This design was run with a modified .lib file in place of the original IHP SG13G2 PDK's. Gate delays, capacitances and power were changed (see the excerpt below), so these are not the results of the original IHP SG13G2. The PDK's .lef, .gds and wire RC files are unchanged.

$ cat src/rtl/sdpram_pkg.sv
// ---------------------------------------------------------------------------
// sdpram_pkg
// Shared definitions for the simple_dual_port_ram read-side burst logic:
//   burst_state_t      : burst controller states (IDLE, ISSUE, DRAIN)
//   SDPRAM_DATA_WIDTH  : default RAM word width
//   SDPRAM_MEM_DEPTH   : default RAM depth in words
//   SDPRAM_RD_LATENCY  : default RAM read latency in cycles
// ---------------------------------------------------------------------------
package sdpram_pkg;

   typedef enum logic [1:0] {
      IDLE  = 2'd0,
      ISSUE = 2'd1,
      DRAIN = 2'd2
   } burst_state_t;

   localparam int SDPRAM_DATA_WIDTH = 8;
   localparam int SDPRAM_MEM_DEPTH  = 16;
   localparam int SDPRAM_RD_LATENCY = 3;

endpackage

$ cat src/rtl/sdpram_rd_buf.sv
// ---------------------------------------------------------------------------
// sdpram_rd_buf
// Small synchronous first-word-fall-through FIFO that holds read data returned
// by the RAM until the stream consumer takes it.
// Ports:
//   clk   in   clock, rising edge
//   rst   in   synchronous active-low reset
//   push  in   write din at this edge
//   din   in   WIDTH-bit entry to store
//   pop   in   consume the head entry at this edge
//   dout  out  head entry (zero while empty)
//   count out  current occupancy, 0..DEPTH
// ---------------------------------------------------------------------------
module sdpram_rd_buf
   import sdpram_pkg::*;
#(
   parameter int WIDTH = SDPRAM_DATA_WIDTH + 1,
   parameter int DEPTH = SDPRAM_RD_LATENCY + 1,
   parameter int CNT_W = $clog2(DEPTH + 1)
) (
   input  logic             clk,
   input  logic             rst,
   input  logic             push,
   input  logic [WIDTH-1:0] din,
   input  logic             pop,
   output logic [WIDTH-1:0] dout,
   output logic [CNT_W-1:0] count
);

   localparam int PTR_W = (DEPTH > 1) ? $clog2(DEPTH) : 1;
   localparam logic [PTR_W-1:0] LAST_PTR = PTR_W'(DEPTH - 1);
   localparam logic [CNT_W-1:0] FULL_CNT = CNT_W'(DEPTH);

   logic [WIDTH-1:0] mem [DEPTH];
   logic [PTR_W-1:0] wr_ptr;
   logic [PTR_W-1:0] rd_ptr;
   logic             push_ok;
   logic             pop_ok;

   // A pop of an empty buffer is ignored; a push into a full buffer is only
   // accepted when a pop frees a slot at the same edge.
   assign pop_ok  = pop && (count != '0);
   assign push_ok = push && ((count != FULL_CNT) || pop_ok);

   // Masking the head while empty keeps stale words off the stream after reset.
   assign dout = (count != '0) ? mem[rd_ptr] : '0;

   // Storage needs no reset; the occupancy count decides what is visible.
   always_ff @(posedge clk) begin
      if (push_ok) begin
         mem[wr_ptr] <= din;
      end
   end

   // Pointer and occupancy bookkeeping; push and pop together leave count alone.
   always_ff @(posedge clk) begin
      if (!rst) begin
         wr_ptr <= '0;
         rd_ptr <= '0;
         count  <= '0;
      end else begin
         assert (count <= FULL_CNT);
         if (push_ok) begin
            wr_ptr <= (wr_ptr == LAST_PTR) ? '0 : wr_ptr + 1'b1;
         end
         if (pop_ok) begin
            rd_ptr <= (rd_ptr == LAST_PTR) ? '0 : rd_ptr + 1'b1;
         end
         case ({push_ok, pop_ok})
            2'b10:   count <= count + 1'b1;
            2'b01:   count <= count - 1'b1;
            default: count <= count;
         endcase
      end
   end

endmodule

$ cat src/rtl/sdpram_burst_reader.sv
// ---------------------------------------------------------------------------
// sdpram_burst_reader
// Read-side burst controller for simple_dual_port_ram port B. Accepts a burst
// (start address, beat count), issues one RAM read per cycle while output
// buffer credit allows, tracks the fixed RAM latency and returns the words as
// a valid/ready stream with a last-beat marker.
// Build option:
//   SDPRAM_BURST_WRAP_EN  defined: addresses wrap modulo MEM_DEPTH and only a
//                         zero length is rejected. Undefined: a burst running
//                         past the end of memory is also rejected.
// Ports:
//   clk, rst              clock (rising edge), synchronous active-low reset
//   req_valid/req_ready   burst request handshake
//   req_addr, req_len     first word address, beat count (0 is illegal)
//   req_err               one-cycle pulse after a rejected request
//   ram_addrb, ram_doutb  RAM read address out, RAM read data in
//   m_data/m_valid/m_ready/m_last  output stream
//   busy                  controller is not idle
// ---------------------------------------------------------------------------
module sdpram_burst_reader
   import sdpram_pkg::*;
#(
   parameter int DATA_WIDTH = SDPRAM_DATA_WIDTH,
   parameter int MEM_DEPTH  = SDPRAM_MEM_DEPTH,
   parameter int ADDR_WIDTH = $clog2(MEM_DEPTH),
   parameter int LEN_WIDTH  = 8,
   parameter int RD_LATENCY = SDPRAM_RD_LATENCY,
   parameter int BUF_DEPTH  = RD_LATENCY + 1
) (
   input  logic                  clk,
   input  logic                  rst,
   input  logic                  req_valid,
   output logic                  req_ready,
   input  logic [ADDR_WIDTH-1:0] req_addr,
   input  logic [LEN_WIDTH-1:0]  req_len,
   output logic                  req_err,
   output logic [ADDR_WIDTH-1:0] ram_addrb,
   input  logic [DATA_WIDTH-1:0] ram_doutb,
   output logic [DATA_WIDTH-1:0] m_data,
   output logic                  m_valid,
   input  logic                  m_ready,
   output logic                  m_last,
   output logic                  busy
);

   localparam int CNT_W = $clog2(BUF_DEPTH + 1);
   localparam int CW    = $clog2(BUF_DEPTH + RD_LATENCY + 2) + 1;
   localparam logic [CW-1:0]         CREDIT_MAX = CW'(BUF_DEPTH);
   localparam logic [ADDR_WIDTH-1:0] LAST_ADDR  = ADDR_WIDTH'(MEM_DEPTH - 1);
   localparam logic [LEN_WIDTH-1:0]  LEN_ONE    = LEN_WIDTH'(1);

   burst_state_t            state;
   burst_state_t            state_next;
   logic [ADDR_WIDTH-1:0]   cur_addr;
   logic [LEN_WIDTH-1:0]    remaining;
   logic [RD_LATENCY-1:0]   sr_issued;
   logic [RD_LATENCY-1:0]   sr_last;
   logic                    req_err_q;
   logic                    req_fire;
   logic                    req_illegal;
   logic                    issue;
   logic                    issue_last;
   logic                    credit_ok;
   logic                    pop;
   logic                    push;
   logic [CW-1:0]           inflight;
   logic [CNT_W-1:0]        buf_count;
   logic [DATA_WIDTH:0]     buf_dout;

   assign req_ready = (state == IDLE) && rst;
   assign req_fire  = req_valid && req_ready;
   assign req_err   = req_err_q;
   assign ram_addrb = cur_addr;
   assign busy      = (state != IDLE);
   assign m_valid   = (buf_count != '0);
   assign pop       = m_valid && m_ready;
   assign push      = sr_issued[RD_LATENCY-1];
   assign {m_last, m_data} = buf_dout;
   assign issue_last = issue && (remaining == LEN_ONE);

`ifdef SDPRAM_BURST_WRAP_EN
   assign req_illegal = (req_len == '0);
`else
   // The end address is formed one bit wider than both operands combined so
   // the overrun test can never be fooled by a carry out.
   localparam int SUM_W = LEN_WIDTH + ADDR_WIDTH + 1;
   localparam logic [SUM_W-1:0] MEM_END = SUM_W'(MEM_DEPTH);
   logic [SUM_W-1:0] req_end;
   assign req_end     = SUM_W'(req_addr) + SUM_W'(req_len);
   assign req_illegal = (req_len == '0) || (req_end > MEM_END);
`endif

   // Reads still travelling through the RAM pipeline hold a buffer slot each,
   // so they are counted against the credit alongside the current occupancy.
   always_comb begin
      inflight = '0;
      for (int i = 0; i < RD_LATENCY; i++) begin
         inflight = inflight + CW'(sr_issued[i]);
      end
   end

   // A slot freed by this cycle's pop can be reused immediately, which is what
   // keeps a steady stream running without bubbles.
   assign credit_ok = ((inflight + CW'(buf_count)) - CW'(pop)) < CREDIT_MAX;

   // State register.
   always_ff @(posedge clk) begin
      if (!rst) begin
         state <= IDLE;
      end else begin
         state <= state_next;
      end
   end

   // Next-state and issue decision. DRAIN waits for the pipeline to empty and
   // for the final beat to leave the buffer before accepting new work.
   always_comb begin
      state_next = state;
      issue      = 1'b0;
      case (state)
         IDLE: begin
            if (req_fire && !req_illegal) begin
               state_next = ISSUE;
            end
         end
         ISSUE: begin
            if (credit_ok) begin
               issue = 1'b1;
               if (remaining == LEN_ONE) begin
                  state_next = DRAIN;
               end
            end
         end
         DRAIN: begin
            if ((inflight == '0) && ((buf_count == '0) || (pop && m_last))) begin
               state_next = IDLE;
            end
         end
         default: state_next = IDLE;
      endcase
   end

   // Burst address/length tracking and the rejection pulse. Rejected requests
   // are consumed without touching the burst registers.
   always_ff @(posedge clk) begin
      if (!rst) begin
         cur_addr  <= '0;
         remaining <= '0;
         req_err_q <= 1'b0;
      end else begin
         req_err_q <= req_fire && req_illegal;
         if (req_fire && !req_illegal) begin
            cur_addr  <= req_addr;
            remaining <= req_len;
         end else if (issue) begin
            cur_addr  <= (cur_addr == LAST_ADDR) ? '0 : cur_addr + 1'b1;
            remaining <= remaining - 1'b1;
         end
      end
   end

   // Latency pipeline mirroring the RAM: each stage records whether a read was
   // issued in that slot and whether it was the final beat of the burst.
   always_ff @(posedge clk) begin
      if (!rst) begin
         sr_issued <= '0;
         sr_last   <= '0;
      end else begin
         sr_issued[0] <= issue;
         sr_last[0]   <= issue_last;
         for (int i = 1; i < RD_LATENCY; i++) begin
            sr_issued[i] <= sr_issued[i-1];
            sr_last[i]   <= sr_last[i-1];
         end
      end
   end

   sdpram_rd_buf #(
      .WIDTH (DATA_WIDTH + 1),
      .DEPTH (BUF_DEPTH),
      .CNT_W (CNT_W)
   ) u_rd_buf (
      .clk   (clk),
      .rst   (rst),
      .push  (push),
      .din   ({sr_last[RD_LATENCY-1], ram_doutb}),
      .pop   (pop),
      .dout  (buf_dout),
      .count (buf_count)
   );

endmodule

$ cat config.mk
export PLATFORM = ihp-sg13g2
export DESIGN_NAME = sdpram_burst_reader
export DESIGN_NICKNAME = d
export VERILOG_FILES = /design/src/rtl/sdpram_pkg.sv /design/src/rtl/sdpram_rd_buf.sv /design/src/rtl/sdpram_burst_reader.sv
export SDC_FILE = /design/constraint.sdc
export NUM_CORES = 1
export LEC_CHECK = 0
export BUFFER_PORTS_ARGS = -buffer_cell sg13g2_buf_2
export CORE_ASPECT_RATIO = 2
export CORE_MARGIN = 25
export CORE_UTILIZATION = 58
export CTS_CLUSTER_DIAMETER = 80
export DETAILED_ROUTE_END_ITERATION = 12
export GPL_ROUTABILITY_DRIVEN = 0
export LIB_FILES = /design/modified/sg13g2_stdcell_typ_1p20V_25C.lib
export PLACE_DENSITY = 0.85
export SLEW_MARGIN = 0
export SYNTH_ARGS = -nofsm -noshare
export SYNTH_HDL_FRONTEND = slang
export SYNTH_HIERARCHICAL = 1
export SYNTH_SLANG_ARGS = --single-unit
export TNS_END_PERCENT = 5
$ cat constraint.sdc
create_clock -name clk -period 1.9 [get_ports clk]
set_clock_uncertainty 0.2 [all_clocks]
set_input_delay 0.38 -clock clk [delete_from_list [all_inputs] [get_ports clk]]
set_output_delay 0.38 -clock clk [all_outputs]
set_load 0.01 [all_outputs]
$ cat ihp-sg13g2_excerpts/config.mk
# Some lines of ihp-sg13g2/config.mk
# The design's config.mk overrides what is set with ?=.
export DONT_USE_CELLS += \
sg13g2_lgcp_1 \
sg13g2_sighold \
sg13g2_slgcp_1 \
sg13g2_dfrbp_2
export IO_PLACER_V ?= Metal2
export IO_PLACER_H ?= Metal3
export MIN_ROUTING_LAYER    ?= Metal2
export MAX_ROUTING_LAYER    ?= Metal5
$ cat ihp-sg13g2_excerpts/tech.lef
# Some lines of ihp-sg13g2/lef/sg13g2_tech.lef
LAYER Metal1
  TYPE ROUTING ;
  DIRECTION HORIZONTAL ;
  PITCH 0.42 ;
  WIDTH 0.16 ;
END Metal1
LAYER Metal2
  TYPE ROUTING ;
  DIRECTION VERTICAL ;
  PITCH 0.48 ;
  WIDTH 0.20 ;
END Metal2
LAYER Metal3
  TYPE ROUTING ;
  DIRECTION HORIZONTAL ;
  PITCH 0.42 ;
  WIDTH 0.20 ;
END Metal3
LAYER Metal4
  TYPE ROUTING ;
  DIRECTION VERTICAL ;
  PITCH 0.48 ;
  WIDTH 0.20 ;
END Metal4
LAYER Metal5
  TYPE ROUTING ;
  DIRECTION HORIZONTAL ;
  PITCH 0.42 ;
  WIDTH 0.20 ;
END Metal5
# Some lines of ihp-sg13g2/lef/sg13g2_stdcell.lef
SITE CoreSite
  CLASS CORE ;
  SIZE 0.48 BY 3.78 ;
END CoreSite
$ cat ihp-sg13g2_excerpts/setRC.tcl
# Some lines of ihp-sg13g2/setRC.tcl
# Resistance in kohm and capacitance in pF, per um of wire. Final timing uses extracted values instead.
set_layer_rc -layer Metal2 -resistance 2.53519E-03 -capacitance 1.69121E-04
set_layer_rc -layer Metal3 -resistance 1.54329E-03 -capacitance 1.82832E-04
set_layer_rc -layer Metal4 -resistance 6.31424E-04 -capacitance 1.66454E-04
set_layer_rc -layer Metal5 -resistance 6.84051E-04 -capacitance 8.57431E-05
set_wire_rc -signal -resistance 2.07259E-03 -capacitance 1.73072E-04
set_wire_rc -clock -resistance 2.48603E-03 -capacitance 1.44812E-04
$ cat ihp-sg13g2_excerpts/modified/cells.lib
/* Modified .lib (not the original IHP SG13G2 values) */
/* An excerpt, not the whole library; the values are the modified ones that the flow read. It holds,
   for a selection of cell families, the type with the most instances after synthesis of the first
   run. It also covers part of the worst setup path after layout of the first run. Some of that
   path's arcs have their delay table, with only the index points near the path's slews and loads.
   Where several tables fit an arc's edges, the slowest sets its delay; tables that set no delay on
   this path are left out. The other tables are samples, cut to their first index points. Everything
   else is left out. */
/* /design/modified/sg13g2_stdcell_typ_1p20V_25C.lib (modified) */
library (sg13g2_stdcell_typ_1p20V_25C) {
  delay_model : table_lookup;
  capacitive_load_unit (1,pf);
  leakage_power_unit : "1pW";
  time_unit : "1ns";
  voltage_unit : "1V";
  nom_voltage : 1.2;
  power_lut_template (POWER_7x7ds1) {
    variable_1 : input_transition_time;
    variable_2 : total_output_net_capacitance;
  }
  lu_table_template (TIMING_DELAY_7x7ds1) {
    variable_1 : input_net_transition;
    variable_2 : total_output_net_capacitance;
  }
  power_lut_template (passive_POWER_7x1ds1) {
    variable_1 : input_transition_time;
  }
  cell (sg13g2_a21oi_1) {
    area : 9.072;
    cell_leakage_power : 182.018;
    pin (Y) {
      direction : "output";
      function : "!((A1*A2)+B1)";
    }
    pin (A1) {
      direction : "input";
      capacitance : 0.00226044;
    }
    pin (A2) {
      direction : "input";
      capacitance : 0.00228712;
    }
    pin (B1) {
      direction : "input";
      capacitance : 0.00215872;
    }
  }
  cell (sg13g2_a22oi_1) {
    area : 10.8486;
    pin (Y) {
      direction : "output";
      function : "!((A1*A2)+(B1*B2))";
      timing () {
        related_pin : "B1";
        timing_sense : negative_unate;
        timing_type : combinational;
        when : "(A1 * !A2)";
        cell_fall (TIMING_DELAY_7x7ds1) {
          index_1 ("0.174, 0.3294");
          index_2 ("0.001, 0.0234");
          values ( \
            "0.102552, 0.255722", \
            "0.12948, 0.321443" \
          );
        }
      }
    }
    pin (A1) {
      direction : "input";
      capacitance : 0.00232771;
    }
    pin (A2) {
      direction : "input";
      capacitance : 0.00232177;
    }
    pin (B1) {
      direction : "input";
      capacitance : 0.0022784;
    }
    pin (B2) {
      direction : "input";
      capacitance : 0.00226154;
    }
  }
  cell (sg13g2_and2_1) {
    area : 9.072;
    cell_leakage_power : 243.57;
    pin (X) {
      direction : "output";
      function : "(A*B)";
      timing () {
        related_pin : "A";
        timing_sense : positive_unate;
        timing_type : combinational;
        cell_rise (TIMING_DELAY_7x7ds1) {
          index_1 ("0.0186, 0.0966");
          index_2 ("0.001, 0.0234, 0.039");
          values ( \
            "0.100772, 0.205325, 0.271753", \
            "0.149701, 0.255732, 0.322045" \
          );
        }
      }
    }
    pin (A) {
      direction : "input";
      capacitance : 0.00193235;
    }
    pin (B) {
      direction : "input";
      capacitance : 0.00192745;
    }
  }
  cell (sg13g2_buf_1) {
    area : 7.2576;
    pin (X) {
      direction : "output";
      function : "A";
      timing () {
        related_pin : "A";
        timing_sense : positive_unate;
        timing_type : combinational;
        cell_rise (TIMING_DELAY_7x7ds1) {
          index_1 ("0.0966, 0.174");
          index_2 ("0.0234, 0.039, 0.0648");
          values ( \
            "0.143259, 0.18516, 0.254102", \
            "0.163948, 0.205769, 0.274828" \
          );
        }
      }
    }
    pin (A) {
      direction : "input";
      capacitance : 0.00242183;
    }
  }
  cell (sg13g2_buf_4) {
    area : 14.5152;
    cell_leakage_power : 715.19;
    pin (X) {
      direction : "output";
      function : "A";
    }
    pin (A) {
      direction : "input";
      capacitance : 0.0039613;
    }
  }
  cell (sg13g2_dfrbpq_1) {
    area : 48.9888;
    cell_leakage_power : 1194.61;
    pin (Q) {
      direction : "output";
      function : "IQ";
      timing () {
        related_pin : "CLK";
        timing_sense : non_unate;
        timing_type : rising_edge;
        cell_rise (TIMING_DELAY_7x7ds1) {
          index_1 ("0.0186, 0.0966");
          index_2 ("0.0234, 0.039");
          values ( \
            "0.183891, 0.219844", \
            "0.215553, 0.251601" \
          );
        }
      }
    }
    pin (CLK) {
      direction : "input";
      capacitance : 0.00232653;
      internal_power () {
        rise_power (passive_POWER_7x1ds1) {
          index_1 ("0.0186, 0.0966");
          values ( \
            "0.0152446, 0.0147115" \
          );
        }
      }
    }
    pin (D) {
      direction : "input";
      capacitance : 0.00119248;
    }
    pin (RESET_B) {
      direction : "input";
      capacitance : 0.00427279;
    }
    ff (IQ,IQN) {
      clear : "RESET_B'";
      clocked_on : "CLK";
      next_state : "D";
    }
  }
  cell (sg13g2_inv_1) {
    area : 5.4432;
    cell_leakage_power : 185.859;
    pin (Y) {
      direction : "output";
      function : "!(A)";
      timing () {
        related_pin : "A";
        timing_sense : negative_unate;
        timing_type : combinational;
        cell_rise (TIMING_DELAY_7x7ds1) {
          index_1 ("0.0186, 0.0966");
          index_2 ("0.001, 0.0234");
          values ( \
            "0.0230325, 0.0950845", \
            "0.0446134, 0.142664" \
          );
        }
      }
    }
    pin (A) {
      direction : "input";
      capacitance : 0.00263805;
    }
  }
  cell (sg13g2_mux2_1) {
    area : 18.144;
    cell_leakage_power : 554.263;
    pin (X) {
      direction : "output";
      function : "(!S*A0)+(S*A1)";
      timing () {
        related_pin : "A0";
        timing_sense : positive_unate;
        timing_type : combinational;
        cell_rise (TIMING_DELAY_7x7ds1) {
          index_1 ("0.0186, 0.0966");
          index_2 ("0.001, 0.0234, 0.039");
          values ( \
            "0.0754296, 0.142855, 0.185236", \
            "0.109336, 0.177079, 0.219553" \
          );
        }
      }
      internal_power () {
        related_pin : "S";
        rise_power (POWER_7x7ds1) {
          index_1 ("0.0186, 0.0966");
          index_2 ("0.001, 0.0234");
          values ( \
            "0.010166, 0.0105923", \
            "0.0100637, 0.0104683" \
          );
        }
      }
    }
    pin (A0) {
      direction : "input";
      capacitance : 0.00272494;
    }
    pin (A1) {
      direction : "input";
      capacitance : 0.00282692;
    }
    pin (S) {
      direction : "input";
      capacitance : 0.0049493;
    }
  }
  cell (sg13g2_nand2b_1) {
    area : 9.072;
    pin (Y) {
      direction : "output";
      function : "!(!A_N*B)";
      timing () {
        related_pin : "B";
        timing_sense : negative_unate;
        timing_type : combinational;
        cell_fall (TIMING_DELAY_7x7ds1) {
          index_1 ("0.0966, 0.174");
          index_2 ("0.001, 0.0234");
          values ( \
            "0.091142, 0.250269", \
            "0.112385, 0.296258" \
          );
        }
      }
    }
    pin (A_N) {
      direction : "input";
      capacitance : 0.00206281;
    }
    pin (B) {
      direction : "input";
      capacitance : 0.00278334;
    }
  }
  cell (sg13g2_nand3b_1) {
    area : 12.7008;
    cell_leakage_power : 205.822;
    pin (Y) {
      direction : "output";
      function : "!(!A_N*B*C)";
    }
    pin (A_N) {
      direction : "input";
      capacitance : 0.00204476;
    }
    pin (B) {
      direction : "input";
      capacitance : 0.00273524;
    }
    pin (C) {
      direction : "input";
      capacitance : 0.00275065;
    }
  }
  cell (sg13g2_nor2_1) {
    area : 7.2576;
    cell_leakage_power : 118.581;
    pin (Y) {
      direction : "output";
      function : "!(A+B)";
    }
    pin (A) {
      direction : "input";
      capacitance : 0.00291905;
    }
    pin (B) {
      direction : "input";
      capacitance : 0.0028023;
    }
  }
  cell (sg13g2_nor2b_2) {
    area : 12.7008;
    pin (Y) {
      direction : "output";
      function : "!(A+!B_N)";
      timing () {
        related_pin : "B_N";
        timing_sense : positive_unate;
        timing_type : combinational;
        cell_rise (TIMING_DELAY_7x7ds1) {
          index_1 ("0.0966, 0.174");
          index_2 ("0.001, 0.0468, 0.078");
          values ( \
            "0.136403, 0.294989, 0.400386", \
            "0.165941, 0.325454, 0.43081" \
          );
        }
      }
    }
    pin (A) {
      direction : "input";
      capacitance : 0.00544478;
    }
    pin (B_N) {
      direction : "input";
      capacitance : 0.00257325;
    }
  }
  cell (sg13g2_o21ai_1) {
    area : 9.072;
    cell_leakage_power : 287.473;
    pin (Y) {
      direction : "output";
      function : "!((A1+A2)*B1)";
      timing () {
        related_pin : "A1";
        timing_sense : negative_unate;
        timing_type : combinational;
        cell_rise (TIMING_DELAY_7x7ds1) {
          index_1 ("0.0186, 0.0966");
          index_2 ("0.001, 0.0234");
          values ( \
            "0.104273, 0.348858", \
            "0.148743, 0.39941" \
          );
        }
      }
      internal_power () {
        related_pin : "B1";
        rise_power (POWER_7x7ds1) {
          index_1 ("0.0186, 0.0966");
          index_2 ("0.001, 0.0234, 0.039");
          values ( \
            "0.00188149, 0.00245205, 0.00244358", \
            "0.0017111, 0.00218983, 0.00223313" \
          );
        }
      }
    }
    pin (A1) {
      direction : "input";
      capacitance : 0.00249495;
    }
    pin (A2) {
      direction : "input";
      capacitance : 0.00247204;
    }
    pin (B1) {
      direction : "input";
      capacitance : 0.00237513;
    }
  }
  cell (sg13g2_or2_1) {
    area : 9.072;
    cell_leakage_power : 291.833;
    pin (X) {
      direction : "output";
      function : "(A+B)";
      timing () {
        related_pin : "A";
        timing_sense : positive_unate;
        timing_type : combinational;
        cell_rise (TIMING_DELAY_7x7ds1) {
          index_1 ("0.0186, 0.0966, 0.174");
          index_2 ("0.001, 0.0234");
          values ( \
            "0.0620034, 0.134575", \
            "0.102883, 0.176031", \
            "0.129247, 0.20335" \
          );
        }
      }
    }
    pin (A) {
      direction : "input";
      capacitance : 0.00185156;
    }
    pin (B) {
      direction : "input";
      capacitance : 0.00172284;
    }
  }
  cell (sg13g2_tiehi) {
    area : 7.2576;
    cell_leakage_power : 82.4539;
    pin (L_HI) {
      direction : "output";
      function : "1";
    }
  }
  cell (sg13g2_xnor2_1) {
    area : 14.5152;
    cell_leakage_power : 366.162;
    pin (Y) {
      direction : "output";
      function : "!(A^B)";
      timing () {
        related_pin : "A";
        timing_sense : non_unate;
        timing_type : combinational;
        cell_rise (TIMING_DELAY_7x7ds1) {
          index_1 ("0.0186, 0.0966");
          index_2 ("0.001, 0.0234");
          values ( \
            "0.0467806, 0.160317", \
            "0.0704665, 0.187981" \
          );
        }
      }
    }
    pin (A) {
      direction : "input";
      capacitance : 0.00466609;
    }
    pin (B) {
      direction : "input";
      capacitance : 0.0042233;
    }
  }
}
(results with the modified .lib)
; ---- After elaboration in Yosys (flattened, before gate mapping)
; Memories as Yosys holds them, arrays and structs flattened. A register that Yosys moved wholly into a read port is not among the register bits.
; Index checks and enable logic that the tools add are counted.
; Widths: inputs -> output; s select.
[op_classes]
add_sub_neg = 11
magnitude_cmp = 2
n_eq_ne = 13
n_mux = 20
reduce_logical = 23
[op_table]
columns = op, count
row1 = $mux 2, 8
row2 = $mux 8, 2
row3 = $mux 4, 3
row4 = $logic_and 1x1->1, 10
row5 = $add 4x8->9, 1
row6 = $gt 9x5->1 const B, 1
row7 = $mux 9, 1
row8 = $eq 2x2->1 const B, 4
row9 = $eq 8x1->1 const B, 1
row10 = $logic_not 8->1, 1
row11 = $sub 8x1->8 const B, 1
row12 = $ne 2x2->1 const B, 3
row13 = $pmux 2 s3, 1
row14 = $pmux 3 s2, 1
row15 = $reduce_bool 2->1, 3
row16 = $logic_not 5->1, 1
row17 = $lt 5x3->1 const B, 1
row18 = $sub 4x1->5, 1
row19 = $add 2x1->2 const B, 2
row20 = $add 3x3->4, 1
row21 = $add 4x1->4 const B, 1
row22 = $eq 2x1->1 const B, 2
row23 = $eq 4x4->1 const B, 1
row24 = $mux 1, 4
row25 = 12 further kinds, 14
[word_totals]
regBits = 28
ram_bits = 36
in_bits = 24
out_inout_bits = 17
word_cells = 79
n_memories = 1
[mem_list]
columns = name, words, word_bits, rd, rd_clocked_by_memory_dff, wr, line
row1 = u_rd_buf.mem, 4, 9, 1, 1, 1, sdpram_rd_buf.sv:34  ; logic [WIDTH-1:0] mem [DEPTH];

; ---- Longest topological paths before layout
; Gate-level depths: netlist of the first run.
[depth]
depth_word = 9
ltp_mapped = 8
mapped_depth_nobuf = 7

; ---- Cells and area by module
; The synthesis of the first run kept the hierarchy.
[modules_own_cells]
columns = mod, instances, cells_per_inst, area_per_inst_um2, seq_area_each_um2
row1 = sdpram_rd_buf, 1, 152, 3815.7, 2204.5
row2 = sdpram_burst_reader, 1, 143, 2195.3, 1028.8

; ---- Least setup slack after synthesis of the first run
; Ideal clock, no wire load.
[synth_path]
path_kind = input port to flip-flop
start = input port req_addr[2]
end = register cur_addr[1], in the netlist ram_addrb[1]
setup_ps = 105
arrival_time_ps = 1465
required_ps = 1595
path_slack_ps = 130
cell_stages = 8
path_buffers = 1
path_cell_list = nor4_1 -> nand2_1 -> a221oi_1 -> nor2b_2 -> nand2_2 -> buf_4 -> o21ai_1 -> a21oi_1
[synth_between]
elab_chain_cells = 6
word_cells_on_any_way = 7
classes_between = 1 x add/sub / 1 x order compare / 1 x mux / 4 x reduce/logical
[synth_lines]
columns = element, line
row1 = "start, declared", sdpram_burst_reader.sv:34  ; input logic [ADDR_WIDTH-1:0] req_addr,
row2 = $add 4x8->9 (*), sdpram_burst_reader.sv:89  ; assign req_end = SUM_W'(req_addr) + SUM_W'(req_len);
row3 = $gt 9x5->1 (*), sdpram_burst_reader.sv:90  ; assign req_illegal = (req_len == '0) || (req_end > MEM_END);
row4 = $logic_or 1x1->1 (*), sdpram_burst_reader.sv:90
row5 = $logic_not 1->1 (*), sdpram_burst_reader.sv:152  ; if (req_fire && !req_illegal) begin
row6 = $logic_and 1x1->1 (*), sdpram_burst_reader.sv:152
row7 = $mux 4 / $reduce_bool 2->1 (equally long branches), -
row8 = "end signal, assigned", sdpram_burst_reader.sv:153  ; cur_addr <= req_addr;
row9 = "end signal, assigned", sdpram_burst_reader.sv:156  ; cur_addr <= (cur_addr == LAST_ADDR) ? '0 : cur_addr + 1'b1;
row10 = "end, declared", sdpram_burst_reader.sv:54  ; logic [ADDR_WIDTH-1:0] cur_addr;
; Mark *: on every way between the ends. The rest lies on a longest branch, timed or not.
; A chain may end at the register's enable or synchronous reset.

; ---- Final worst setup path of the first run
[layout_path]
start = register u_rd_buf.count[1]
end = register remaining[1]
[layout_between]
elab_chain_cells = 7
word_cells_on_any_way = 8
classes_between = 2 x add/sub / 1 x order compare / 2 x mux / 3 x reduce/logical
[layout_lines]
columns = element, line
row1 = "start, declared", sdpram_rd_buf.sv:27  ; output logic [CNT_W-1:0] count
row2 = "start signal, assigned", sdpram_rd_buf.sv:70  ; 2'b10: count <= count + 1'b1;
row3 = "start signal, assigned", sdpram_rd_buf.sv:71  ; 2'b01: count <= count - 1'b1;
row4 = "start signal, assigned", sdpram_rd_buf.sv:72  ; default: count <= count;
row5 = "parallel branches: the longest is 2 deep, another holds $add 3x3->4", -
row6 = $sub 4x1->5 (*), sdpram_burst_reader.sv:104  ; assign credit_ok = ((inflight + CW'(buf_count)) - CW'(pop)) < CREDIT_MAX;
row7 = $lt 5x3->1 (*), sdpram_burst_reader.sv:104
row8 = $mux 1 (*), sdpram_burst_reader.sv:127  ; if (credit_ok) begin
row9 = $mux 1 (*), sdpram_burst_reader.sv:120  ; case (state)
row10 = $reduce_bool 2->1 (no line) (*), -
row11 = "end signal, assigned", sdpram_burst_reader.sv:154  ; remaining <= req_len;
row12 = "end signal, assigned", sdpram_burst_reader.sv:157  ; remaining <= remaining - 1'b1;
row13 = "end, declared", sdpram_burst_reader.sv:55  ; logic [LEN_WIDTH-1:0] remaining;
; Every way passes the cells marked *.

; ---- Use of the excerpt's cells after synthesis of the first run
[synth_cell_usage]
columns = cell, count, total_area_um2
row1 = dfrbpq_1, 66, 3233.3
row2 = mux2_1, 27, 489.9
row3 = o21ai_1, 23, 208.7
row4 = nor2_1, 23, 166.9
row5 = a21oi_1, 19, 172.4
row6 = xnor2_1, 12, 174.2
row7 = inv_1, 11, 59.9
row8 = and2_1, 7, 63.5
row9 = buf_4, 6, 87.1
row10 = nand3b_1, 6, 76.2
row11 = nand2b_1, 6, 54.4
row12 = or2_1, 5, 45.4
row13 = a22oi_1, 2, 21.7
row14 = buf_1, 2, 14.5
row15 = tiehi, 2, 14.5
row16 = nor2b_2, 1, 12.7
row17 = other types (16), 77, 1115.9
row18 = all cells, 295, 6011.0

; ---- Worst setup path after layout of the first run, arc by arc
; With extracted wires. A load is pins plus wire; the timer also models wire resistance, so a delay can differ from the table's value at that load.
[layout_path_start]
path_kind = flip-flop to flip-flop
launch_clock_arrival_ns = 0.2916
[layout_path_arcs]
columns = cell, arc, edges, input_wire_delay_ns, in_slew_ns, load_cap_pF, cell_delay_ns
row1 = dfrbpq_1, CLK to Q, rise to rise, 0.0000, 0.0260, 0.0343, 0.2117
row2 = buf_1, A to X, rise to rise, 0.0005, 0.1200, 0.0262, 0.1570
row3 = nand2b_1, B to Y, rise to fall, 0.0001, 0.1086, 0.0040, 0.1162
row4 = o21ai_1, A1 to Y, fall to rise, 0.0000, 0.0681, 0.0080, 0.2102
row5 = a22oi_1, B1 to Y, rise to fall, 0.0001, 0.1768, 0.0055, 0.1337
row6 = buf_4, A to X, fall to fall, 0.0001, 0.1065, 0.0274, 0.1165
row7 = buf_8, A to X, fall to fall, 0.0007, 0.0355, 0.0173, 0.0738
row8 = o21ai_1, A1 to Y, fall to rise, 0.0001, 0.0216, 0.0060, 0.1611
row9 = nor2b_2, B_N to Y, rise to rise, 0.0001, 0.1520, 0.0106, 0.1909
row10 = a21oi_2, A2 to Y, rise to fall, 0.0002, 0.0770, 0.0040, 0.0870
[layout_path_end]
arrival_time_ns = 1.7515
required_ns = 1.8776
path_slack_ns = 0.1261

(results with the modified .lib)
==> flow_summary_export.csv, run 1 <==
group,metric,value,unit
grt,grtUsagemetal4,0,%
logic_synthesis,synth_top_cells_by_area,"dfrbpq_1 54%, mux2_1 8.1%, mux4_1 5.7%",
routing,detail_route.wl_per_cell,26.3,um
grt,gr-usage-metal3,9.04,%
floorplan,ios,41,
grt,grt.overflow.total,0,
setup_path,slowest_stage,"dfrbpq_1",
grt,grt_pass1_wl,18100,um
sta,slew_headroom,87.3,%
finish,drive_above_1_share,20.1,%
logic_synthesis,postSynthAreaPerCell,20.4,um^2
sta,period_share,93.4,%
sta,worst_pin_slew,320,ps
routing,drtIter0Drc,235,
finish,layout.cells.non_filler,447,
floorplan,coreArea,10000,um^2
cts,cts_tree,"built",
finish,final_cell_area,7890,um^2
cts,cts_root_buffer,"buf_8",
setup_path,cp_max_fo,7,
sta,rsz0062_at_grt,"true",
placement,numPortBuffers,40,
sta,fmax,564,MHz
setup_path,crit_family,"compound AO/OA/AOI/OAI gates",
finish,syn_to_final_growth,31.2,%
setup_path,worstPathCellList,"buf_1, nand2b_1, o21ai_1, a22oi_1, buf_4, buf_8, o21ai_1, nor2b_2, a21oi_2",
floorplan,nWellTaps,0,
floorplan,die_y,194,um
logic_synthesis,syn_area,6010,um^2
routing,firstDrtPassIters,4,
run,max_cap_viol_count,0,
logic_synthesis,synth_top_area_share,53.8,%
pwr,pwr_density_cell,596,nW/um^2
sta,worst_slack,126,ps
finish,nNetsFinal,459,
finish,n_antenna_cell,0,
routing,metal2_length,7060,um
setup_path,cp-end-kind,"flip-flop",
placement,place_hpwl,8310,um
routing,drc,0,
grt,grt_pass1_vias,2616,
pwr,seqPwrFrac,56.3,%
grt,track_usage,7.37,%
setup_path,required,1880,ps
placement,dp_cells,412,
setup_path,slowest_delay,210,ps
finish,final_cell_mix,"66 x tiehi, 62 x dfrbpq_1, 44 x buf_2",
floorplan,initial_utilization,60.1,%
routing,via_per_inst,5.87,
pwr,p_clk_share,41.5,%
cts,path_clk_slew,30,ps
grt,use_metal2,21.9,%
setup_path,worstPathArrival,1750,ps
sta,drv_fanout,1,
floorplan,dieArea,23700,um^2
placement,place_area,6910,um^2
floorplan,rows,37,
placement,place_ws,-59.9,ps
hold_path,hold_class,"reg -> reg",
logic_synthesis,yosysTopAreaCell,"dfrbpq_1",
grt,grt_max_degree,17,
cts,cts_buffer_depth,2,
logic_synthesis,synth_cell_type_count,32,
pwr,leakage,0.349,uW
routing,dr_total_vias,2624,
status,status,"finished, violations left",
sta,setup_tns,0,ps
setup_path,critical_path_class,"reg -> reg",
routing,ant_nets,0,
logic_synthesis,yosys_register_bits,66,
cts,cts_sinks,66,
grt,antenna_found_initial,0,
sta,fin_crit,1770,ps
sta,drv_slew,0,
setup_path,start_kind,"flip-flop",
pwr,switching_share,12.0,%
logic_synthesis,synth_cells,295,
cts,clk_latency,290,ps
logic_synthesis,yosysWarningCount,4,
routing,dr_wl_metal3,4230,um
status,violations,"fanout limit",
pwr,ir_drop,16.4,mV
finish,fin_util,78.8,%
grt,grt-busiest-layer,"Metal2",
pwr,comb_power_share,2.2,%
routing,metal4_length,473,um
finish,layout_commonest_cell,"tiehi",
setup_path,r2r_slack,130,ps
cts,cts_buffers,17,
sta,setup_violations,0,
routing,wl,11800,um
cts,cts_htree_levels,4,
floorplan,dieWidth,122,um
pwr,p_sw,563,uW
pwr,p_int,4130,uW
setup_path,path_common_cell,"o21ai_1",
setup_path,worst-path-buf-inv,3,
sta,finalHoldViolCount,0,
logic_synthesis,seq_area_frac_synth,53.8,%
routing by layer:
metal / vias to the layer above / part of all wire [%]
Metal4: 0 / 4.0
Metal1: 1331 / -
Metal2: 1212 / 60
Metal3: 81 / 36
Metal5: - / 0
per-stage QoR:
stage | hold slack [ps] | power (uW)
2_1_floorplan | 46.5 | 2720
4_1_cts | 56.4 | 4700
6_report | 56.3 | 4700
3_3_place_gp | 50.7 | 2760
5_1_grt | 60.3 | 4790
3_5_place_dp | 50.8 | 2760
state kept, by name, summed over array words and instances (netlist names), named ones only:
| register | cells |
|---|---|
| sr_issued | 3 |
| sr_last | 3 |
| ram_addrb | 4 |
| u_rd_buf/wr_ptr | 2 |
| state | 2 |
| u_rd_buf/rd_ptr | 2 |
| req_err | 1 |
| u_rd_buf/mem | 36 |
| u_rd_buf/count | 3 |
| remaining | 8 |
path summary, 6_finish.rpt:
kind | start | end | depth (start not counted)
setup / recovery | u_rd_buf/count[1] | remaining[1] | 9
setup reg to reg | u_rd_buf/count[1] | remaining[1] | 9
hold reg to reg | sr_last[0] | sr_last[1] | 1
hold / removal | sr_last[0] | sr_last[1] | 1
cell families (layout without fill, tap and decap cells):
kind of cell	count (synthesis)	after routing	synth area share [%]
compound gates	50	50	8.06
xor+xnor	16	16	3.86
mux	45	45	16.8
other cells	2	66	0.241
buf+inv	21	109	2.99
simple gates	95	95	14.2
flops	66	66	53.8
timing repair:
item / CTS / global route
setup buffers: 0 / 4
gates resized for setup: 2 / 16
pin swaps: 0 / 8
setup endpoints to repair: 15 / 23
hold endpoints to repair: 0 / 0
hold buffers: 0 / 0
gates cloned: 0 / 0
cell type report:
| class | instances | area [um^2] |
|---|---|---|
| clock buffer | 31 | 851 |
| fill | 364 | 2120 |
| inverter | 11 | 59.9 |
| multi-input combinational | 206 | 2630 |
| sequential | 66 | 3240 |
| tie | 66 | 479 |
| timing repair buffer | 67 | 630 |
cells in the mapped netlist:
| library cell | number |
|---|---|
| dfrbpq_1 | 66 |
| mux2_1 | 27 |
| nor2_1 | 23 |
| o21ai_1 | 23 |
| a21oi_1 | 19 |
| nor2b_1 | 17 |
| xnor2_1 | 12 |
| inv_1 | 11 |
| nor3_1 | 10 |
| mux2_2 | 9 |
| mux4_1 | 9 |
| and2_1 | 7 |
| buf_4 | 6 |
| nand2_1 | 6 |
| nand2b_1 | 6 |
| nand3b_1 | 6 |
| nand3_1 | 5 |
| or2_1 | 5 |
| xor2_1 | 4 |
| a21o_1 | 3 |
| nor4_1 | 3 |
| a221oi_1 | 2 |
| a22oi_1 | 2 |
| buf_1 | 2 |
| buf_2 | 2 |
| nand4_1 | 2 |
| or3_1 | 2 |
| tiehi | 2 |
| a21oi_2 | 1 |
| nand2_2 | 1 |
| nor2b_2 | 1 |
| or2_2 | 1 |
power by group through the flow:
| stage | registers [uW] | logic, uW | clock network (uW) |
|---|---|---|---|
| final | 2640 | 105 | 1950 |
| after global routing | 2640 | 117 | 2030 |
| after CTS | 2640 | 98.5 | 1960 |
| after detailed placement | 2660 | 95.8 | 0 |
| after global placement | 2660 | 93.6 | 0 |
| after floorplan | 2660 | 58.3 | 0 |
Note: power is estimated with default switching activity, not from simulation.
==> inputs of run 2 (changes only) <==
- PLACE_DENSITY: 0.85 -> 0.9
- REMOVE_ABC_BUFFERS: not set -> 1
- SLEW_MARGIN: 0 -> 5
(results with the modified .lib)
==> flow_summary_export.csv, run 2 (same netlist as run 1, synthesis figures left out) <==
group,metric,value,unit
status,status,"finished, violations left",
status,violations,"fanout limit",
floorplan,ios,41,
floorplan,die_y,194,um
finish,n_antenna_cell,0,
sta,drv_slew,0,
finish,final_cell_area,7830,um^2
finish,largest_reg_flops,36,
floorplan,dieArea,23700,um^2
sta,worst_pin_slew,328,ps
cts,cts_tree,"built",
sta,rsz0062_at_grt,"true",
finish,nNetsFinal,465,
pwr,power,4690,uW
finish,regMostFlops,"u_rd_buf/mem",
placement,dp_cells,420,
sta,finalHoldViolCount,0,
grt,antenna_found_initial,0,
floorplan,nWellTaps,0,
cts,path_clk_slew,30,ps
setup_path,worst-path-buf-inv,2,
pwr,ir_drop,7.70,mV
routing,dr_total_vias,2613,
routing,detail_route.wl_per_cell,25.8,um
floorplan,dieWidth,122,um
grt,track_usage,7.18,%
setup_path,worstPathCellList,"buf_1, nor3_1, nor2b_1, nand2b_1, o21ai_1, nor3_1, buf_1, mux2_1",
finish,layout.cells.non_filler,453,
routing,metal2_length,7130,um
sta,fin_crit,1800,ps
floorplan,rows,37,
routing,drc,0,
sta,period_share,94.7,%
grt,grt_pass1_wl,17900,um
finish,final_cell_mix,"66 x dfrbpq_1, 66 x tiehi, 46 x buf_2",
sta,holdWs,60.5,ps
routing,metal4_length,548,um
routing,drtIter0Drc,126,
routing,via_per_inst,5.77,
setup_path,worstPathArrival,1780,ps
cts,cts_buffer_depth,2,
cts,cts_root_buffer,"buf_8",
placement,place_hpwl,8280,um
cts,cts_sinks,66,
setup_path,critical_path_class,"reg -> reg",
cts,clk_latency,280,ps
setup_path,slowest_delay,330,ps
hold_path,hold_class,"reg -> reg",
setup_path,crit_family,"simple AND/OR/NAND/NOR gates",
sta,setup_violations,0,
setup_path,required,1880,ps
setup_path,slowest_stage,"o21ai_1",
finish,fill_cells,401,
routing,ant_nets,0,
finish,syn_to_final_growth,30.2,%
sta,fmax,556,MHz
routing,firstDrtPassIters,4,
placement,place_area,6950,um^2
finish,drive_above_1_share,17.0,%
pwr,pwr_density_cell,599,nW/um^2
pwr,leakage,0.342,uW
floorplan,initial_utilization,60.1,%
run,max_cap_viol_count,0,
cts,cts_buffers,17,
grt,grt_max_degree,17,
grt,grt.overflow.total,0,
sta,slew_headroom,86.9,%
setup_path,start_kind,"flip-flop",
grt,grt_pass1_vias,2608,
routing,dr_wl_metal3,4010,um
sta,drv_fanout,1,
floorplan,coreArea,10000,um^2
cts,cts_htree_levels,4,
routing,wl,11700,um
setup_path,cp_max_fo,6,
setup_path,cp-end-kind,"flip-flop",
placement,numPortBuffers,40,
==> run 2: cell types whose count changed in the layout (fill, tap and decap cells not counted), sizes merged <==
cell / previous run / this run
buf: 98 / 104
==> run 2: routing by layer <==
metal / GRT usage (%) / share of wire (%) / vias up
Metal2: 21.4 / 61 / 1193
Metal5: 0 / 0 / -
Metal1: - / - / 1342
Metal4: 0 / 4.7 / 0
Metal3: 8.75 / 34 / 78
==> run 2: path summary, 6_finish.rpt <==
kind                startpoint            endpoint  slack [ps]  cells after the start
max          u_rd_buf/count[1]  u_rd_buf/mem[2][0]         100                      8
min                 sr_last[0]          sr_last[1]          60                      1
max reg2reg  u_rd_buf/count[1]  u_rd_buf/mem[2][0]         100                      8
min reg2reg         sr_last[0]          sr_last[1]          60                      1
==> run 2: repair_timing <==
action	CTS	global route
pin swaps	0	2
setup endpoints to repair	8	20
gates resized for setup	1	3
hold buffers	0	0
setup buffers	0	2
==> run 2: cell type report <==
| cell class | count | area, um^2 | area share (%) |
|---|---|---|---|
| Multi-Input combinational cell | 206 | 2590 | 33.1 |
| Tie cell | 66 | 479 | 6.12 |
| Clock buffer | 31 | 851 | 10.9 |
| Sequential cell | 66 | 3230 | 41.3 |
| Timing Repair Buffer | 73 | 613 | 7.83 |
| Inverter | 11 | 59.9 | 0.765 |
==> run 2: stage by stage <==
step           utilization, %  setup TNS, ps  setup WS, ps
5_1_grt                  78.3           -316         -41.7
3_5_place_dp             69.5           -991          -127
4_1_cts                  78.0              0          86.0
2_1_floorplan               -          -2930          -163
6_report                 78.3              0           101
3_3_place_gp             69.5          -51.3         -24.5
==> run 2: worst reg2reg max path, delay by kind of cell, from the launching register on <==
kind,cells,stage delay (ps)
simple gates,4,560
compound gates,1,330
buf+inv,2,270
flops,1,180
mux,1,160
==> run 2: power breakdown <==
| group | total (uW) | switching [uW] | internal [uW] |
|---|---|---|---|
| Combinational | 107 | 55.3 | 51.4 |
| Sequential | 2640 | 7.94 | 2640 |
| Clock | 1940 | 495 | 1450 |
==> inputs of run 3 (changes only) <==
- CORE_UTILIZATION: 58 -> 60
- PLACE_DENSITY: 0.9 -> 0.92
- clock period: 1.9 -> 2.2 ns (I/O delays scaled with it)
(results with the modified .lib)
==> flow_summary_export.csv, run 3 (same netlist as run 1, synthesis figures left out) <==
group,metric,value,unit
status,status,"finished, violations left",
status,violations,"fanout limit",
pwr,ir_drop,6.35,mV
floorplan,initial_utilization,61.3,%
setup_path,start_kind,"flip-flop",
routing,via_per_inst,6.05,
cts,cts_htree_levels,4,
sta,worst_slack,242,ps
sta,rsz0062_at_grt,"false",
cts,clk_latency,290,ps
routing,detail_route.wl_per_cell,27.3,um
sta,fin_crit,1960,ps
grt,track_usage,7.59,%
grt,grt.overflow.total,0,
cts,holdBufCountCts,0,
grt,grt_max_degree,17,
routing,wl,12000,um
placement,numPortBuffers,40,
grt,grt-busiest-layer,"Metal2",
grt,antenna_found_initial,0,
sta,worst_pin_slew,327,ps
finish,regMostFlops,"u_rd_buf/mem",
finish,drive_above_1_share,16.6,%
placement,place_ws,80.7,ps
hold_path,hold_class,"reg -> reg",
setup_path,cp_max_fo,8,
cts,cts_setup_buffers,0,
setup_path,critical_path_class,"reg -> out",
setup_path,worstPathArrival,1320,ps
cts,cts_tree,"built",
grt,grtUsagemetal4,0.325,%
routing,ant_nets,0,
grt,grt_pass1_vias,2536,
cts,cts_buffer_depth,2,
sta,setup_violations,0,
routing,drtIter0Drc,164,
finish,syn_to_final_growth,28.5,%
finish,final_cell_mix,"66 x dfrbpq_1, 66 x tiehi, 42 x buf_2",
floorplan,die_y,192,um
grt,use_metal2,23.1,%
floorplan,dieWidth,121,um
setup_path,reg2reg_from,"sr_issued[0]",
setup_path,reg2reg_depth,8,
sta,fmax,511,MHz
setup_path,crit_end,"m_data[5]",
cts,path_clk_slew,30,ps
setup_path,worstSetupStartpoint,"u_rd_buf/count[1]",
hold_path,hold_start,"sr_last[1]",
setup_path,r2r_slack,300,ps
cts,cts_sinks,66,
sta,finalHoldViolCount,0,
sta,setup_tns,0,ps
pwr,leakage,0.340,uW
finish,nNetsFinal,452,
sta,drv_fanout,1,
finish,largest_reg_flops,36,
floorplan,nWellTaps,0,
cts,cts_buffers,17,
floorplan,rows,37,
cts,cts_root_buffer,"buf_8",
finish,fin_util,78.8,%
sta,period_share,89.0,%
sta,slew_headroom,86.9,%
routing,drc,0,
setup_path,required,1560,ps
setup_path,r2r_end,"ram_addrb[3]",
finish,layout.cells.non_filler,440,
floorplan,ios,41,
pwr,pwr_density_cell,524,nW/um^2
placement,place_hpwl,8680,um
finish,n_antenna_cell,0,
sta,holdWs,58.8,ps
placement,dp_cells,409,
floorplan,dieArea,23100,um^2
grt,grt_pass1_wl,18400,um
routing,dr_total_vias,2660,
run,max_cap_viol_count,0,
setup_path,cp-end-kind,"output pin",
grt,gr-usage-metal3,8.58,%
sta,drv_slew,0,
floorplan,coreArea,9800,um^2
routing,firstDrtPassIters,5,
## run 3: what timing repair did
| action | 4_1_cts | 5_1_grt |
|---|---|---|
| resized for setup | 0 | 1 |
| endpoints found under the setup margin | 0 | 8 |
| hold endpoints to repair | 0 | 0 |
## run 3: power breakdown
part	total [uW]	switching, uW	internal, uW
Clock	1680	428	1250
Combinational	89.8	46.9	42.7
Sequential	2280	7.68	2280
## run 3: worst min path at each step
stage,endpoint,cells past startpoint
6_report,sr_last[2],1
3_3_place_gp,sr_last[2],1
2_1_floorplan,sr_last[1],1
3_5_place_dp,sr_last[2],1
5_1_grt,sr_last[2],1
4_1_cts,sr_last[2],1
## run 3: through the flow
| step | instance area [um^2] | total power, uW |
|---|---|---|
| 2_1_floorplan | 6360 | 2350 |
| 3_3_place_gp | 6870 | 2380 |
| 3_5_place_dp | 6870 | 2380 |
| 4_1_cts | 7720 | 4060 |
| 5_1_grt | 7730 | 4130 |
| 6_report | 7730 | 4050 |
## run 3: metal layers
metal	routed length (um)	vias to the layer above	part of all wire, %
Metal1	-	1317	-
Metal2	7320	1218	61
Metal3	3920	125	33
Metal4	767	0	6.4
Metal5	0	-	0
## run 3: area by class of cell
class / count / area, um^2
Sequential cell: 66 / 3230
Multi-Input combinational cell: 206 / 2590
Fill cell: 353 / 2080
Clock buffer: 31 / 851
Timing Repair Buffer: 60 / 512
Tie cell: 66 / 479
Inverter: 11 / 59.9
## run 3: worst max-delay path, stage by stage, from the launching register on
cell and delay, ps:
dfrbpq_1 180, buf_1 120, buf_1 130, nor3_2 190
buf_1 230, nor2b_1 90, buf_2 100
